File: src/rtl/sw40g_pkg.sv
// Shared types and widths for the Sw_40g switch core.
package sw40g_pkg;

  localparam int unsigned SW_DATA_W = 64;

  typedef enum logic [1:0] {
    ST_IDLE,
    ST_PASS,
    ST_DRAIN
  } arb_state_t;

endpackage

File: src/rtl/sw_rr_pick.sv
// Rotating priority encoder: first set request strictly after ptr, with wrap.
module sw_rr_pick #(
  parameter  int unsigned N  = 7,
  localparam int unsigned PW = $clog2(N)
) (
  input  logic [N-1:0]  req,
  input  logic [PW-1:0] ptr,
  output logic [PW-1:0] grant,
  output logic          grant_vld
);

  int unsigned idx;

  // Offset 1..N from ptr so the last winner has the lowest priority.
  always_comb begin
    grant     = '0;
    grant_vld = 1'b0;
    idx       = 0;
    for (int unsigned i = 1; i <= N; i++) begin
      idx = (32'(ptr) + i) % N;
      if (!grant_vld && req[PW'(idx)]) begin
        grant     = PW'(idx);
        grant_vld = 1'b1;
      end
    end
  end

endmodule

File: src/rtl/sw_frame_rr_arbiter.sv
// Frame-level round-robin merge of N AXI-Stream ingress ports onto one egress stream,
// with tid stamping, oversize truncation and per-port frame/truncation counters.
module sw_frame_rr_arbiter
  import sw40g_pkg::*;
#(
  parameter  int unsigned N_PORTS   = 7,
  parameter  int unsigned DATA_W    = SW_DATA_W,
  parameter  int unsigned MAX_BEATS = 1024,
  parameter  int unsigned CNT_W     = 32,
  localparam int unsigned KEEP_W    = DATA_W / 8,
  localparam int unsigned TID_W     = $clog2(N_PORTS)
) (
  input  logic                              SysClk,
  input  logic                              Rst,
  input  logic [N_PORTS-1:0][DATA_W-1:0]    s_tdata,
  input  logic [N_PORTS-1:0][KEEP_W-1:0]    s_tkeep,
  input  logic [N_PORTS-1:0]                s_tvalid,
  input  logic [N_PORTS-1:0]                s_tlast,
  output logic [N_PORTS-1:0]                s_tready,
  output logic [DATA_W-1:0]                 m_tdata,
  output logic [KEEP_W-1:0]                 m_tkeep,
  output logic                              m_tvalid,
  output logic                              m_tlast,
  output logic [TID_W-1:0]                  m_tid,
  output logic                              m_tuser,
  input  logic                              m_tready,
  input  logic [N_PORTS-1:0]                cfg_port_en,
  output logic [N_PORTS-1:0][CNT_W-1:0]     stat_frames,
  output logic [N_PORTS-1:0][CNT_W-1:0]     stat_trunc
);

  localparam int unsigned BCNT_W = $clog2(MAX_BEATS) + 1;
  localparam logic [BCNT_W-1:0] LAST_BEAT = BCNT_W'(MAX_BEATS - 1);

  arb_state_t         state_q, state_d;
  logic [TID_W-1:0]   grant_q, grant_d;
  logic [TID_W-1:0]   rr_ptr_q, rr_ptr_d;
  logic [BCNT_W-1:0]  beat_cnt_q, beat_cnt_d;
  logic [N_PORTS-1:0] req;
  logic [TID_W-1:0]   pick_grant;
  logic               pick_vld;
  logic               take, sel_valid, sel_last, at_limit;
  logic               out_load, frame_done, frame_trunc;

  assign req = s_tvalid & cfg_port_en;

  sw_rr_pick #(.N(N_PORTS)) u_pick (
    .req       (req),
    .ptr       (rr_ptr_q),
    .grant     (pick_grant),
    .grant_vld (pick_vld)
  );

  // Next-state, ingress ready and per-beat strobes.
  always_comb begin
    state_d     = state_q;
    grant_d     = grant_q;
    rr_ptr_d    = rr_ptr_q;
    beat_cnt_d  = beat_cnt_q;
    s_tready    = '0;
    out_load    = 1'b0;
    frame_done  = 1'b0;
    frame_trunc = 1'b0;
    sel_valid   = s_tvalid[grant_q];
    sel_last    = s_tlast[grant_q];
    take        = !m_tvalid || m_tready;
    at_limit    = (beat_cnt_q == LAST_BEAT);

    case (state_q)
      ST_IDLE: begin
        if (pick_vld) begin
          grant_d    = pick_grant;
          rr_ptr_d   = pick_grant;
          beat_cnt_d = '0;
          state_d    = ST_PASS;
        end
      end
      ST_PASS: begin
        s_tready[grant_q] = take;
        if (take && sel_valid) begin
          out_load   = 1'b1;
          beat_cnt_d = beat_cnt_q + BCNT_W'(1);
          if (sel_last) begin
            frame_done = 1'b1;
            state_d    = ST_IDLE;
          end else if (at_limit) begin
            frame_trunc = 1'b1;
            state_d     = ST_DRAIN;
          end
        end
      end
      ST_DRAIN: begin
        // Tail of a truncated frame is swallowed up to its tlast.
        s_tready[grant_q] = 1'b1;
        if (sel_valid && sel_last) begin
          state_d = ST_IDLE;
        end
      end
      default: state_d = ST_IDLE;
    endcase
  end

  always_ff @(posedge SysClk or posedge Rst) begin
    if (Rst) begin
      state_q    <= ST_IDLE;
      grant_q    <= '0;
      rr_ptr_q   <= TID_W'(N_PORTS - 1);
      beat_cnt_q <= '0;
    end else begin
      state_q    <= state_d;
      grant_q    <= grant_d;
      rr_ptr_q   <= rr_ptr_d;
      beat_cnt_q <= beat_cnt_d;
    end
  end

  // Egress register: loads on accepted beat, holds under backpressure.
  always_ff @(posedge SysClk or posedge Rst) begin
    if (Rst) begin
      m_tdata  <= '0;
      m_tkeep  <= '0;
      m_tvalid <= 1'b0;
      m_tlast  <= 1'b0;
      m_tuser  <= 1'b0;
      m_tid    <= '0;
    end else if (out_load) begin
      m_tdata  <= s_tdata[grant_q];
      m_tkeep  <= s_tkeep[grant_q];
      m_tvalid <= 1'b1;
      m_tlast  <= sel_last || at_limit;
      m_tuser  <= !sel_last && at_limit;
      m_tid    <= grant_q;
    end else if (m_tready) begin
      m_tvalid <= 1'b0;
    end
  end

  always_ff @(posedge SysClk or posedge Rst) begin
    if (Rst) begin
      stat_frames <= '0;
      stat_trunc  <= '0;
    end else begin
      if (frame_done) begin
        stat_frames[grant_q] <= stat_frames[grant_q] + CNT_W'(1);
      end
      if (frame_trunc) begin
        stat_trunc[grant_q] <= stat_trunc[grant_q] + CNT_W'(1);
      end
    end
  end

endmodule

File: config.mk
export PLATFORM = asap7
export DESIGN_NAME = sw_frame_rr_arbiter
export DESIGN_NICKNAME = d
export VERILOG_FILES = /design/src/rtl/sw40g_pkg.sv /design/src/rtl/sw_rr_pick.sv /design/src/rtl/sw_frame_rr_arbiter.sv
export SDC_FILE = /design/constraint.sdc
export NUM_CORES = 1
export LEC_CHECK = 0
export ABC_AREA = 0
export BUFFER_PORTS_ARGS = -buffer_cell BUFx2_ASAP7_75t_R
export CAP_MARGIN = 20
export CORE_AREA = 1.2 1.2 35.5 35.7
export CORNER = TC
export DETAILED_ROUTE_END_ITERATION = 7
export DIE_AREA = 0 0 36.7 36.9
export GPL_TIMING_DRIVEN = 0
export MAX_ROUTING_LAYER = M5
export PLACE_DENSITY = 0.68
export SYNTH_ARGS = -nofsm -noshare
export SYNTH_HDL_FRONTEND = slang
export SYNTH_SLANG_ARGS = --single-unit
File: constraint.sdc
# times in ps, capacitances in fF
create_clock -name SysClk -period 3890 [get_ports SysClk]
set_clock_uncertainty 15 [all_clocks]
set_input_delay 194.5 -clock SysClk [delete_from_list [all_inputs] [get_ports SysClk]]
set_output_delay 194.5 -clock SysClk [all_outputs]
set_load 10 [all_outputs]
* Yosys cells after proc, flatten, opt, wreduce, memory -nomap -nowiden
Index checks and enable logic that the tools add are counted.
** Word-level totals
- Output and inout port bits :: 533
- Bits in read-only memories :: 0
- Bits in latches :: 0
- RAM bits :: 0
- Flip-flop bits (word level) :: 545
- Memories kept :: 0
- Word-level logic and storage cells :: 152
** Cells by class
- Equal/unequal tests :: 7
- Div/mod/pow operators :: 7
- Multipliers :: 0
- Magnitude comparators :: 9
- Shifts and indexed selects :: 0
- Muxes and demuxes :: 67
- Reductions and logical operators :: 26
- Bitwise logic cells :: 2
- Add/subtract/negate cells :: 10
** Operator list (number)
- 224-bit bitwise mux :: 2
- 32-bit by 3-bit modulo with 32-bit output (second input constant) :: 7
- 32-bit binary-select mux with 3-bit select :: 2
- 64-bit binary-select mux with 3-bit select :: 1
- 32-bit demux with 3-bit select :: 1
- 32-bit two-way mux :: 3
- 32-bit by 1-bit adder with 32-bit output (second input constant) :: 2
- 64-bit two-way mux :: 1
- 3-bit by 4-bit less-than comparator with 1-bit output (second input constant) :: 8
- 1-bit two-way mux :: 28
- 1-bit binary-select mux with 3-bit select :: 9
- 8-bit binary-select mux with 3-bit select :: 1
- 11-bit two-way mux :: 2
- 11-bit one-hot mux with 2 select lines :: 1
- 3-bit two-way mux :: 7
- 3-bit by 3-bit adder with 4-bit output (second input constant) :: 4
- 7-bit bitwise AND :: 2
- 7-bit one-hot mux with 2 select lines :: 1
- 11-bit by 1-bit adder with 11-bit output (second input constant) :: 1
- 11-bit by 10-bit == test with 1-bit output (second input constant) :: 1
- 1-bit logical AND :: 10
- 2-bit two-way mux :: 5
- 3-bit by 2-bit adder with 4-bit output (second input constant) :: 2
- 1-bit logical NOT :: 8
- 15 further kinds :: 19

* Depth between registers and ports, before layout
Gate-level depths: netlist (run 1).
- Word-level depth :: 25
- Mapped depth :: 14
- Mapped depth without buffers :: 9

* By module
A second synthesis (run 1) with hierarchy kept.
** Second synthesis, totals
- Cell total of the unflattened synthesis :: 3891
- Area, all modules :: 516.292 µm²
** By module, submodules not included
- sw_frame_rr_arbiter :: times used 1, area each 499.073 µm², cells each 3729
- sw_rr_pick :: times used 1, area each 17.219 µm², cells each 162

* Worst setup path after synthesis (run 1)
OpenSTA, ideal clock, no wires.
- Kind :: input to register
- Start :: input port s_tvalid[0]
- End :: register beat_cnt_q[2]
- Slack :: 3361.4 ps
- Setup time :: 18.9 ps
- Path buffers :: 2
- Stages :: 11
- Data required time :: 3856.1 ps
- Arrival :: 494.7 ps
- Cells stage by stage :: NAND2x1 AND3x1 OA21x2 OR3x1 BUFx2 AND3x1 OA21x2 AO21x1 BUFx2 AO32x1 OA21x2
** Between the ends
- Word-level cells in the longest chain between the ends :: 24
- Elaborated cells between the ends (all ways) :: 40
- Those cells by class :: eq/ne (2); mux (23); bitwise (1); reduce/logical (14)
** RTL lines
- start, declared :: RTL line sw_frame_rr_arbiter.sv:17 : input logic [N_PORTS-1:0] s_tvalid,
- 7-bit bitwise AND :: RTL line sw_frame_rr_arbiter.sv:45 : assign req = s_tvalid & cfg_port_en;
- 1-bit binary-select mux with 3-bit select :: RTL line sw_rr_pick.sv:21 : if (!grant_vld && req[PW'(idx)]) begin
- 1-bit two-way mux (implied by the code) :: RTL line sw_rr_pick.sv:21
- 1-bit two-way mux :: RTL line sw_rr_pick.sv:21
- 1-bit logical NOT :: RTL line sw_rr_pick.sv:21
- 1-bit logical AND :: RTL line sw_rr_pick.sv:21
- 1-bit two-way mux :: RTL line sw_rr_pick.sv:21
- 1-bit logical NOT :: RTL line sw_rr_pick.sv:21
- [8 not listed]
- 1-bit logical NOT :: RTL line sw_rr_pick.sv:21
- 1-bit logical AND :: RTL line sw_rr_pick.sv:21
- 1-bit two-way mux :: RTL line sw_rr_pick.sv:21
- 1-bit logical NOT :: RTL line sw_rr_pick.sv:21
- 1-bit logical AND :: RTL line sw_rr_pick.sv:21
- 1-bit two-way mux :: RTL line sw_rr_pick.sv:21
- 2-bit != test (no line)
- 3-bit AND reduction (no line) (*)
- end signal, assigned :: RTL line sw_frame_rr_arbiter.sv:113 : beat_cnt_q <= beat_cnt_d;
- end, declared :: RTL line sw_frame_rr_arbiter.sv:38 : logic [BCNT_W-1:0] beat_cnt_q, beat_cnt_d;
Mark *: on every way between the ends. The rest lies on a longest branch, timed or not. The select of a mux whose other input is x is not followed.
A chain may end at the register's enable or synchronous reset.

* Final worst setup path (run 1)
- Start :: register grant_q[1]
- End :: output port s_tready[6]
** Between the ends
- Word-level cells in the longest chain between the ends :: 6
- Elaborated cells between the ends (all ways) :: 7
- Those cells by class :: order compare (2); mux (3); bitwise (1); reduce/logical (1)
** RTL lines
- start, declared :: RTL line sw_frame_rr_arbiter.sv:36 : logic [TID_W-1:0] grant_q, grant_d;
- start signal, assigned :: RTL line sw_frame_rr_arbiter.sv:111 : grant_q <= grant_d;
- 3-bit by 4-bit less-than comparator with 1-bit output (implied by the code) / 3-bit by 1-bit >= comparator with 1-bit output (equally long branches) :: RTL line sw_frame_rr_arbiter.sv:79, sw_frame_rr_arbiter.sv:94
- 1-bit logical AND (implied by the code) :: RTL line sw_frame_rr_arbiter.sv:79, sw_frame_rr_arbiter.sv:94
- 1-bit two-way mux (implied by the code) :: RTL line sw_frame_rr_arbiter.sv:79, sw_frame_rr_arbiter.sv:94
- 1-bit demux with 3-bit select (*) :: RTL line sw_frame_rr_arbiter.sv:79, sw_frame_rr_arbiter.sv:94
- 7-bit bitwise AND (no line)
- 7-bit one-hot mux with 2 select lines (*) :: RTL line sw_frame_rr_arbiter.sv:69 : case (state_q)
- end, declared :: RTL line sw_frame_rr_arbiter.sv:19 : output logic [N_PORTS-1:0] s_tready,
Mark *: on every way between the ends. The rest lies on a longest branch, timed or not.

==> impl_metrics.tcl, run 1 <==
set metrics [dict create \
    synth.avg_cell_area_um2 0.1341 \
    rows 127 \
    initial_core_util 0.4151 \
    path_clk_slew_ps 18 \
    tightest_slew_ps 145.2 \
    cts_tree "built" \
    post-cts-setup-buffers 0 \
    synthFlopType "DFFASRHQNx1" \
    numPortBuffers 1060 \
    multi_input_area_um2 235.9 \
    path_depth 7 \
    critPathCaptureType "primary output" \
    gp_congestion 0.8655 \
    synth_cell_types 45 \
    ys_ff_latch 544 \
    cpMostUsedCell "BUFx2" \
    critPathRequiredTime_ps 3681 \
    ir_drop_mv 0.6738 \
    fin_crit_ps 802.3 \
    r2r-end "stat_trunc[91]$_DFFE_PP0P_" \
    numCtsBuffers 31 \
    cts_resized 0 \
    clock_sinks 544 \
    worstReg2RegStart "grant_q[1]$_DFFE_PP0P_" \
    diodes 0 \
    vias_per_cell 8.870 \
    fmax_ghz 1.246 \
    finalInstanceArea_um2 614.7 \
    status "finished, final reports clean" \
    drive_above_1_share 0.4264 \
    yosys_warnings 1 \
    placed_cell_area_um2 602.0 \
    htree_num_levels 1 \
    drc 0 \
    grt_pass1_vias 40213 \
    drv_slew 0 \
    vias 49847 \
    criticalPathCategory "flop to primary output" \
    nFillCells 6614 \
    hold_viol_final 0 \
    die_h_um 36.90 \
    die-area_um2 1354 \
    startpoint "grant_q[1]$_DFFE_PP0P_" \
    cp_num_buf_inv 4 \
    dr.pass1.iters 5 \
    dp_hpwl_mm 19.34 \
    postCtsHoldBufs 0 \
    path_delay_family "buffers and inverters" \
    rrSetupSlack_ps 3260 \
    area_growth_pct 26.15 \
    cp-start-kind "flop" \
    setup_tns_ps 0 \
    crit_slowest_cell "DFFASRHQNx1" \
    final-setup-viol-count 0 \
    wl_mm 25.13 \
    grt_max_degree 59 \
    core_area_um2 1174 \
    grt_pass1_wl_mm 32.49 \
    drt-initial-drc-count 1466 \
    r2r_cells 11 \
    maxCapViolCount 0 \
    critPathMaxStageDelay_ps 88 \
    die_x_um 36.70 \
    crit_arrival_ps 593 \
    fin_crit_sh 0.2062 \
    synthCells 3634 \
    syn-cell-area_um2 487.3 \
    clock_path_buffers 3 \
    ff_latch_area_um2 206.2 \
    p_per_area_nw_per_um2 1802 \
    overflow 0 \
    clk_root_buffer_cell "BUFx8" \
    seq_area_frac_synth 0.4232 \
    num_io_pins 1061 \
    min_path_type "flop to flop" \
    rsz0062_at_grt "false" \
    grt.total_usage 0.2755 \
    path_max_fanout 10 \
    clkLatencyLatePin_ps 113 \
    fin_total_pwr_uw 1108 \
    cp-endpoint "s_tready[6]" \
    relSlewSlack 0.5461 \
    synthArstFlopShare 1.000 \
    wl_per_cell_um 4.471 \
    p_leak_uw 0.5219 \
    ant_nets 0 \
    nNetsFinal 5808 \
    hp-start "m_tlast$_DFFE_PP0P_" \
    crit_chain "NOR2x2 > AND2x2 > BUFx2 > BUFx2 > BUFx2 > AND2x2 > BUFx2" \
]
-- worst min path at each step --
| stage | end | slack, ps | cells after the start |
|---|---|---|---|
| CTS | m_tlast$_DFFE_PP0P_ | 44 | 1 |
| detailed placement | m_tlast$_DFFE_PP0P_ | 45 | 1 |
| global route | m_tlast$_DFFE_PP0P_ | 47 | 1 |
| floorplan | m_tlast$_DFFE_PP0P_ | 40 | 1 |
| finish | m_tlast$_DFFE_PP0P_ | 45 | 1 |
| global placement | m_tlast$_DFFE_PP0P_ | 43 | 1 |
-- area by class of cell --
class                           count  area share
Multi-Input combinational cell   2264      0.3838
Sequential cell                   544      0.3355
Timing Repair Buffer             1070      0.1328
Inverter                          544     0.03883
Tie cell                          544     0.03871
Buffer                            281     0.03458
Clock buffer                       42     0.01841
Tap cell                          318     0.01509
Clock inverter                     13    0.002301
-- state kept, by name (all words and copies together) (netlist names) --
| name | flops |
|---|---|
| stat_frames | 224 |
| stat_trunc | 224 |
| m_tdata | 64 |
| beat_cnt_q | 11 |
| m_tkeep | 8 |
| grant_q | 3 |
| m_tid | 3 |
| rr_ptr_q | 2 |
| state_q | 2 |
| m_tlast | 1 |
| m_tuser | 1 |
| m_tvalid | 1 |
-- per-layer routing --
metal,up-vias,share of wire,routed length (um),track usage
M6,0,0,0,-
M3,6310,0.48,12060,0.4418
M1,15252,-,-,-
M4,1127,0.17,4258,0.08429
M5,0,0.064,1617,0.07369
M7,-,0,0,-
M2,27158,0.29,7189,0.4361
-- cells in the mapped netlist (24+ instances only) --
| library cell | count | area share |
|---|---|---|
| NOR2x1 | 93 | 0.017 |
| OR4x1 | 54 | 0.011 |
| AND3x1 | 65 | 0.012 |
| AOI22x1 | 36 | 0.011 |
| OA211x2 | 53 | 0.013 |
| NAND2x1 | 329 | 0.059 |
| AO222x2 | 50 | 0.018 |
| OA222x2 | 24 | 0.0086 |
| INVx1 | 542 | 0.049 |
| AO22x1 | 83 | 0.022 |
| DFFASRHQNx1 | 544 | 0.42 |
| BUFx2 | 260 | 0.039 |
| AND2x2 | 284 | 0.051 |
| AOI21x1 | 63 | 0.015 |
| OAI21x1 | 30 | 0.0072 |
| OA21x2 | 358 | 0.075 |
| XNOR2x2 | 31 | 0.010 |
| AO21x1 | 304 | 0.055 |
| AO32x1 | 172 | 0.041 |
| OR3x1 | 105 | 0.019 |
-- cell families after synthesis --
family / share of synthesized area
XOR/XNOR: 0.01679
buffers and inverters: 0.09252
other: 0.00008977
AND/OR/NAND/NOR: 0.1848
flip-flops: 0.4232
AO/OA/AOI/OAI: 0.2826
-- stage by stage --
step / worst slack (ps) / std cells / hold WS, ps / utilization
2_1_floorplan: 1618 / 4177 / 40.27 / -
3_3_place_gp: 942.4 / 5555 / 42.61 / 0.5090
3_5_place_dp: 3219 / 5565 / 44.84 / 0.5128
4_1_cts: 3091 / 5620 / 44.31 / 0.5236
5_1_grt: 3086 / 5620 / 46.94 / 0.5236
6_report: 3088 / 5620 / 45.39 / 0.5236
-- worst register-to-register path, stage by stage, from the launching register on --
cell and delay [ps]:
DFFASRHQNx1 88, NOR2x2 59, AND2x2 68, BUFx2 61
AOI22x1 32, NAND3x1 39, AND5x1 53, AND5x2 58
BUFx6f 38, AND3x1 35, XNOR2x2 47, OA21x2 30
-- where the power goes --
group | total (uW) | leakage, uW | switching (uW) | internal, uW
Clock | 126 | 0.0190 | 63.5 | 62.9
Sequential | 208 | 0.0987 | 15.1 | 192
Combinational | 774 | 0.404 | 515 | 258
Total | 1110 | 0.522 | 594 | 514
-- cell usage in the layout (no fill, tap or decap), types with 65 or more instances in the layout --
cell type / instances
AND2x2: 284
AND3x1: 65
AO21x1: 304
AO22x1: 83
AO32x1: 172
BUFx2: 1322
DFFASRHQNx1: 544
INVx1: 541
NAND2x1: 329
NOR2x1: 93
OA21x2: 358
OR3x1: 105
TIEHIx1: 544
Power figures use the tool's default switching activity.
==> run 2: changes to the inputs <==
- ABC_AREA: 0 -> 1
- CORE_AREA: 1.2 1.2 35.5 35.7 -> 1.2 1.2 35.4 35.6
- DIE_AREA: 0 0 36.7 36.9 -> 0 0 36.6 36.8
- PLACE_DENSITY: 0.68 -> 0.73
- clock period: 3890 -> 720 ps (I/O delays scaled with it)
==> run 2 against run 1 <==
Wire length increased by 3.6%. Flip-flop and latch count unchanged. Register-to-register slack worse by 3100 ps. Clock power increased to 5.5 times the previous value. Non-clock buffer count up 449. Setup slack worse by 3000 ps. Die area is 0.54% lower. Via count up 6.8%. Combinational power rose to 5.5 times the previous value. Design area grew 10%. Sequential power grew to 5.2 times the previous value.
==> impl_metrics.tcl, run 2 <==
set metrics [dict create \
    status "finished, final reports clean" \
    synth.avg_cell_area_um2 0.1295 \
    rsz0062_at_grt "false" \
    ys_ff_latch 544 \
    final-setup-viol-count 0 \
    layout.cells.most_common "BUFx2" \
    criticalPathCategory "flop to primary output" \
    htree_num_levels 1 \
    ff_latch_area_um2 206.2 \
    initial_core_util 0.4443 \
    clkLatencyLatePin_ps 111 \
    path_max_fanout 10 \
    post-cts-setup-buffers 0 \
    wl_mm 26.02 \
    p_per_area_nw_per_um2 8930 \
    wl_m3_mm 11.60 \
    critPathRequiredTime_ps 669 \
    wl_per_cell_um 4.043 \
    ir_drop_mv 4.178 \
    p_leak_uw 0.5389 \
    maxCapViolCount 0 \
    diodes 0 \
    wl_m4_mm 5.417 \
    grt_max_degree 132 \
    synthArstFlopShare 1.000 \
    critPathCaptureType "primary output" \
    critPathMaxStageDelay_ps 87 \
    tightest_slew_ps 315.5 \
    crit_arrival_ps 558 \
    fin_crit_sh 0.8452 \
    nNetsFinal 6624 \
    gp_congestion 0.8687 \
    rows 126 \
    ys_top_cells_by_area "DFFASRHQNx1 40%, NOR2x1 11%, AO21x1 8.2%, AOI21x1 5.5%, INVx1 5.4%" \
    vias_per_cell 8.274 \
    cts_tree "built" \
    multi_input_area_um2 258.6 \
    clock_path_buffers 3 \
    startpoint "grant_q[0]$_DFFE_PP0P_" \
    r2r-end "stat_trunc[19]$_DFFE_PP0P_" \
    synthCells 3984 \
    grt_pass1_wl_mm 34.18 \
    clock_sinks 544 \
    crit_chain "BUFx6f > BUFx4f > NOR2x1 > BUFx2 > BUFx2 > INVx1 > NOR2x1 > BUFx2" \
    yosys_warnings 1 \
    grt_pass1_vias 43836 \
    synthDominantCellAreaShare 0.3998 \
    overflow 0 \
    drv_slew 0 \
    synth.most_common_cell "NOR2x1" \
    placed_cell_area_um2 628.0 \
    drc 0 \
    wl_m2_mm 7.273 \
    numCtsBuffers 31 \
    drive_above_1_share 0.3477 \
    reg_top3 "stat_frames: 224 flops, stat_trunc: 224 flops, m_tdata: 64 flops" \
    worstReg2RegStart "grant_q[0]$_DFFE_PP0P_" \
    synth_common_cells "676 x NOR2x1, 637 x INVx1, 544 x DFFASRHQNx1, 484 x AO21x1, 242 x AOI21x1" \
    synth_cell_types 41 \
    die-area_um2 1347 \
    crit_slowest_cell "DFFASRHQNx1" \
    fin_crit_ps 608.6 \
    dr.pass1.iters 5 \
    ant_nets 0 \
    vias 53249 \
    numPortBuffers 1060 \
    clk_root_buffer_cell "BUFx8" \
    rrSetupSlack_ps 136 \
    min_path_type "primary input to flop" \
    hold_viol_final 0 \
    cp-start-kind "flop" \
    relSlewSlack 0.01405 \
    fmax_ghz 1.643 \
    grt.total_usage 0.2878 \
    final_cell_mix "1,702 x BUFx2, 676 x NOR2x1, 636 x INVx1" \
    r2r_cells 12 \
    path_clk_slew_ps 20 \
    nFillCells 6336 \
    syn-cell-area_um2 515.8 \
    area_growth_pct 31.07 \
    dp_hpwl_mm 20.47 \
    die_h_um 36.80 \
    seq_area_frac_synth 0.3998 \
    finalInstanceArea_um2 676.1 \
    cpMostUsedCell "BUFx2" \
    synthFlopType "DFFASRHQNx1" \
    synth_top_cell_by_area "DFFASRHQNx1" \
    die_x_um 36.60 \
    drt-initial-drc-count 1368 \
    fin_total_pwr_uw 6038 \
    cp-endpoint "s_tready[3]" \
    num_io_pins 1061 \
    core_area_um2 1161 \
]
-- run 2: cell types whose count changed in the layout (fill, tap and decap cells not counted), moves of 95 or more --
| cell | change |
|---|---|
| NOR2x1 | +583 |
| OA21x2 | -252 |
| AND2x2 | -220 |
| OAI21x1 | +101 |
| BUFx2 | +380 |
| AO21x1 | +180 |
| AOI21x1 | +179 |
| INVx1 | +95 |
| NAND2x1 | -103 |
-- run 2: repair_timing --
action | 4_1_cts | 5_1_grt
setup endpoints to repair | 0 | 0
hold buffers | 470 | 0
hold endpoints to repair | 206 | 0
-- run 2: worst min-delay path by stage --
stage,from,end,depth (start not counted)
2_1_floorplan,m_tready,m_tvalid$_DFFE_PP0P_,2
3_3_place_gp,stat_trunc[211]$_DFFE_PP0P_,stat_trunc[211]$_DFFE_PP0P_,1
3_5_place_dp,stat_trunc[19]$_DFFE_PP0P_,stat_trunc[19]$_DFFE_PP0P_,1
4_1_cts,s_tdata[28],m_tdata[28]$_DFFE_PP0P_,5
5_1_grt,s_tdata[28],m_tdata[28]$_DFFE_PP0P_,5
6_report,m_tready,m_tvalid$_DFFE_PP0P_,7
-- run 2: where the power goes --
group	switching [uW]	total [uW]	internal [uW]
logic	2830	4270	1440
clock network	353	691	338
registers	97.4	1080	982
total	3280	6040	2760
-- run 2: routing by layer --
metal	GRT usage	share of wire
M7	-	0
M6	-	0
M4	0.1331	0.21
M3	0.4272	0.45
M5	0.07801	0.066
M2	0.4538	0.28
-- run 2: layout make-up --
class | count | share of cell area
Multi-Input combinational cell | 2531 | 0.3825
Buffer | 264 | 0.03349
Inverter | 644 | 0.04216
Tap cell | 316 | 0.01363
Clock inverter | 17 | 0.002631
Tie cell | 544 | 0.03519
Clock buffer | 40 | 0.01639
Timing Repair Buffer | 1536 | 0.1690
Sequential cell | 544 | 0.3050
-- run 2: kinds of logic after synthesis --
kind of cell           count (synthesis)  share of synthesized area
other                                  1                 0.00008480
AND/OR/NAND/NOR                     1214                     0.2189
buffers and inverters                908                    0.09882
XOR/XNOR                              54                    0.01679
AO/OA/AOI/OAI                       1263                     0.2656
flip-flops                           544                     0.3998
-- run 2: worst max-delay path, delay by kind of cell, from the launching register on --
family                 cells  cell delay (ps)
buffers and inverters      6              270
DFF                        1               87
and+or+nand+nor            2               76
-- run 2: stage by stage --
stage	cells	setup TNS (ps)	utilization	hold slack, ps	setup WS [ps]
after floorplan	4527	0	-	35.79	146.1
after global placement	5903	-156.7	0.5393	41.39	-78.39
after detailed placement	5907	0	0.5409	41.69	166.9
after CTS	6434	0	0.5816	0.009950	117.9
after global routing	6436	0	0.5823	1.284	106.9
final	6436	0	0.5823	6.225	111.4
==> run 3: changes to the inputs <==
- clock period: 720 -> 490 ps (I/O delays scaled with it)
==> run 3 against run 2 <==
The run now ends with slew limit, setup timing unresolved. Clock-buffer cell count up 10. Highest routed layer unchanged. Hold slack better by 1.8 ps. Setup slack worse by 120 ps. Flip-flop and latch count unchanged. Combinational power up 52%. Die area unchanged. Cell count up 3.1%. Register-to-register slack worse by 150 ps. Via count up 3.4%.
==> impl_metrics.tcl, run 3 (same netlist as run 2, synthesis figures left out) <==
set metrics [dict create \
    die_x_um 36.60 \
    clock_path_buffers 3 \
    fin_crit_ps 503.4 \
    cpMostUsedCell "BUFx12f" \
    diodes 0 \
    violations "slew limit, setup timing" \
    setup_tns_ps -480.3 \
    hold_viol_final 0 \
    clkLatencyLatePin_ps 102 \
    drt-initial-drc-count 1527 \
    crit_slowest_cell "DFFASRHQNx1" \
    crit_chain "BUFx6f > BUFx12f > BUFx12f > BUFx12f > BUFx12f > OAI21x1 > AOI21x1 > NOR2x2 > AOI21x1 > NAND2x1 > NOR3x2 > NAND2x1 > XNOR2x2 > AOI21x1" \
    drive_above_1_share 0.3796 \
    layout.cells.most_common "BUFx2" \
    p_switching_uw 4905 \
    min_path_type "primary input to flop" \
    area_growth_pct 36.76 \
    placed_cell_area_um2 628.6 \
    ant_nets 0 \
    overflow 0 \
    wl_m3_mm 11.73 \
    tightest_slew_ps 381.2 \
    fin_cells 6634 \
    finalInstanceArea_um2 705.5 \
    dr.pass1.iters 5 \
    post-place-cells 5908 \
    gp_congestion 0.8744 \
    maxCapViolCount 0 \
    numCtsBuffers 34 \
    wl_per_cell_um 4.018 \
    grt_pass1_wl_mm 34.89 \
    num_io_pins 1061 \
    path_max_fanout 11 \
    die_h_um 36.80 \
    vias 55049 \
    power.internal_uw 4218 \
    path_clk_slew_ps 16 \
    grt_max_degree 123 \
    p_sw_frac 0.5376 \
    dp_hpwl_mm 20.46 \
    rsz0062_at_grt "true" \
    drc 0 \
    final_cell_mix "1,741 x BUFx2, 656 x NOR2x1, 623 x INVx1" \
    nFillCells 5998 \
    clock_sinks 544 \
    crit_arrival_ps 563 \
    numPortBuffers 1060 \
    core_area_um2 1161 \
    p_per_area_nw_per_um2 12930 \
    clk_root_buffer_cell "BUFx8" \
    final-setup-viol-count 114 \
    ir_drop_mv 5.541 \
    p_comb_frac 0.709 \
    relSlewSlack -0.1912 \
    grt_pass1_vias 45034 \
    wl_mm 26.66 \
    wl_m2_mm 7.199 \
    fin_crit_sh 1.027 \
    initial_core_util 0.4443 \
    p_seq_frac 0.174 \
    p_leak_uw 0.5895 \
    fmax_ghz 1.987 \
    fin_total_pwr_uw 9123 \
    rows 126 \
    fin_ws_ps -13.37 \
    utilization 0.6076 \
    critPathCaptureType "flop" \
    nNetsFinal 6823 \
    criticalPathCategory "flop to flop" \
    die-area_um2 1347 \
    cts_tree "built" \
    status "complete, but fails checks" \
    p_clk_frac 0.117 \
    ff_latch_area_um2 206.2 \
    multi_input_area_um2 262.1 \
    reg_top3 "stat_frames: 224 flops, stat_trunc: 224 flops, m_tdata: 64 flops" \
    critPathMaxStageDelay_ps 60 \
    htree_num_levels 2 \
    wl_m4_mm 5.861 \
    cp-start-kind "flop" \
    vias_per_cell 8.298 \
    drv_slew 98 \
    critPathRequiredTime_ps 549 \
    grt.total_usage 0.2941 \
]
[run 3: changes by cell type in the layout (fill, tap and decap cells not counted), sizes merged]
| cell | delta |
|---|---|
| CKINVDC | +3 |
| INV | -11 |
| BUF | +206 |
[run 3: per-layer routing]
layer	part of all wire	vias to the layer above	track usage
M2	0.27	28798	0.4611
M7	0	-	-
M1	-	17069	-
M5	0.070	0	0.08228
M4	0.22	1440	0.1411
M3	0.44	7742	0.4328
M6	0	0	-
[run 3: final cells by class]
| cell class | instances | area share |
|---|---|---|
| multi-input cells | 2531 | 0.3715 |
| flip-flops and latches | 544 | 0.2923 |
| repair buffers | 1732 | 0.1856 |
| plain buffers | 264 | 0.04241 |
| inverters | 644 | 0.04103 |
| tie cells | 544 | 0.03373 |
| clock buffers | 50 | 0.01813 |
| well taps | 316 | 0.01306 |
| clock inverters | 9 | 0.002232 |
[run 3: metrics by stage]
stage | setup slack [ps] | hold WS, ps
after floorplan | 29.79 | 24.29
after global placement | -185.6 | 41.28
after detailed placement | -81.03 | 26.91
after CTS | -7.225 | 0.01442
after global routing | -18.01 | 3.288
final | -13.37 | 8.012
[run 3: worst max-delay path, delay by kind of cell, from the launching register on]
kind                      cells  cell delay (ps)
AOI/OAI and AO/OA             4               73
and+or+nand+nor               4              120
buffers and inverters         5              123
xor gates and xnor gates      1               55
DFF                           1               60
[run 3: final timing paths]
check                                     startpoint                            to  slack [ps]  cells after the start
setup / recovery              grant_q[0]$_DFFE_PP0P_  stat_frames[116]$_DFFE_PP0P_         -13                     14
hold / removal                           s_tkeep[42]        m_tkeep[2]$_DFFE_PP0P_           8                      5
setup reg to reg              grant_q[0]$_DFFE_PP0P_  stat_frames[116]$_DFFE_PP0P_         -13                     14
hold reg to reg            beat_cnt_q[5]$_DFFE_PP0P_     beat_cnt_q[5]$_DFFE_PP0P_          42                      1
max in group asynchronous                        Rst   stat_trunc[115]$_DFFE_PP0P_          30                     10
min in group asynchronous                        Rst   stat_frames[83]$_DFFE_PP0P_          11                      6
[run 3: what timing repair did]
item,CTS,global route
endpoints found under the setup margin,478,513
gates resized for setup,199,107
hold endpoints to repair,296,0
hold buffers,578,0
setup buffers,45,40
cloned,0,3
pin swaps,38,55
[run 3: power groups by stage]
| stage | Clock (uW) | Combinational (uW) | Sequential [uW] |
|---|---|---|---|
| finish | 1070 | 6470 | 1590 |
| global route | 1100 | 6550 | 1600 |
| CTS | 1060 | 6140 | 1580 |
| detailed placement | 0 | 5630 | 1610 |
| global placement | 0 | 5600 | 1610 |
| floorplan | 0 | 4360 | 1600 |
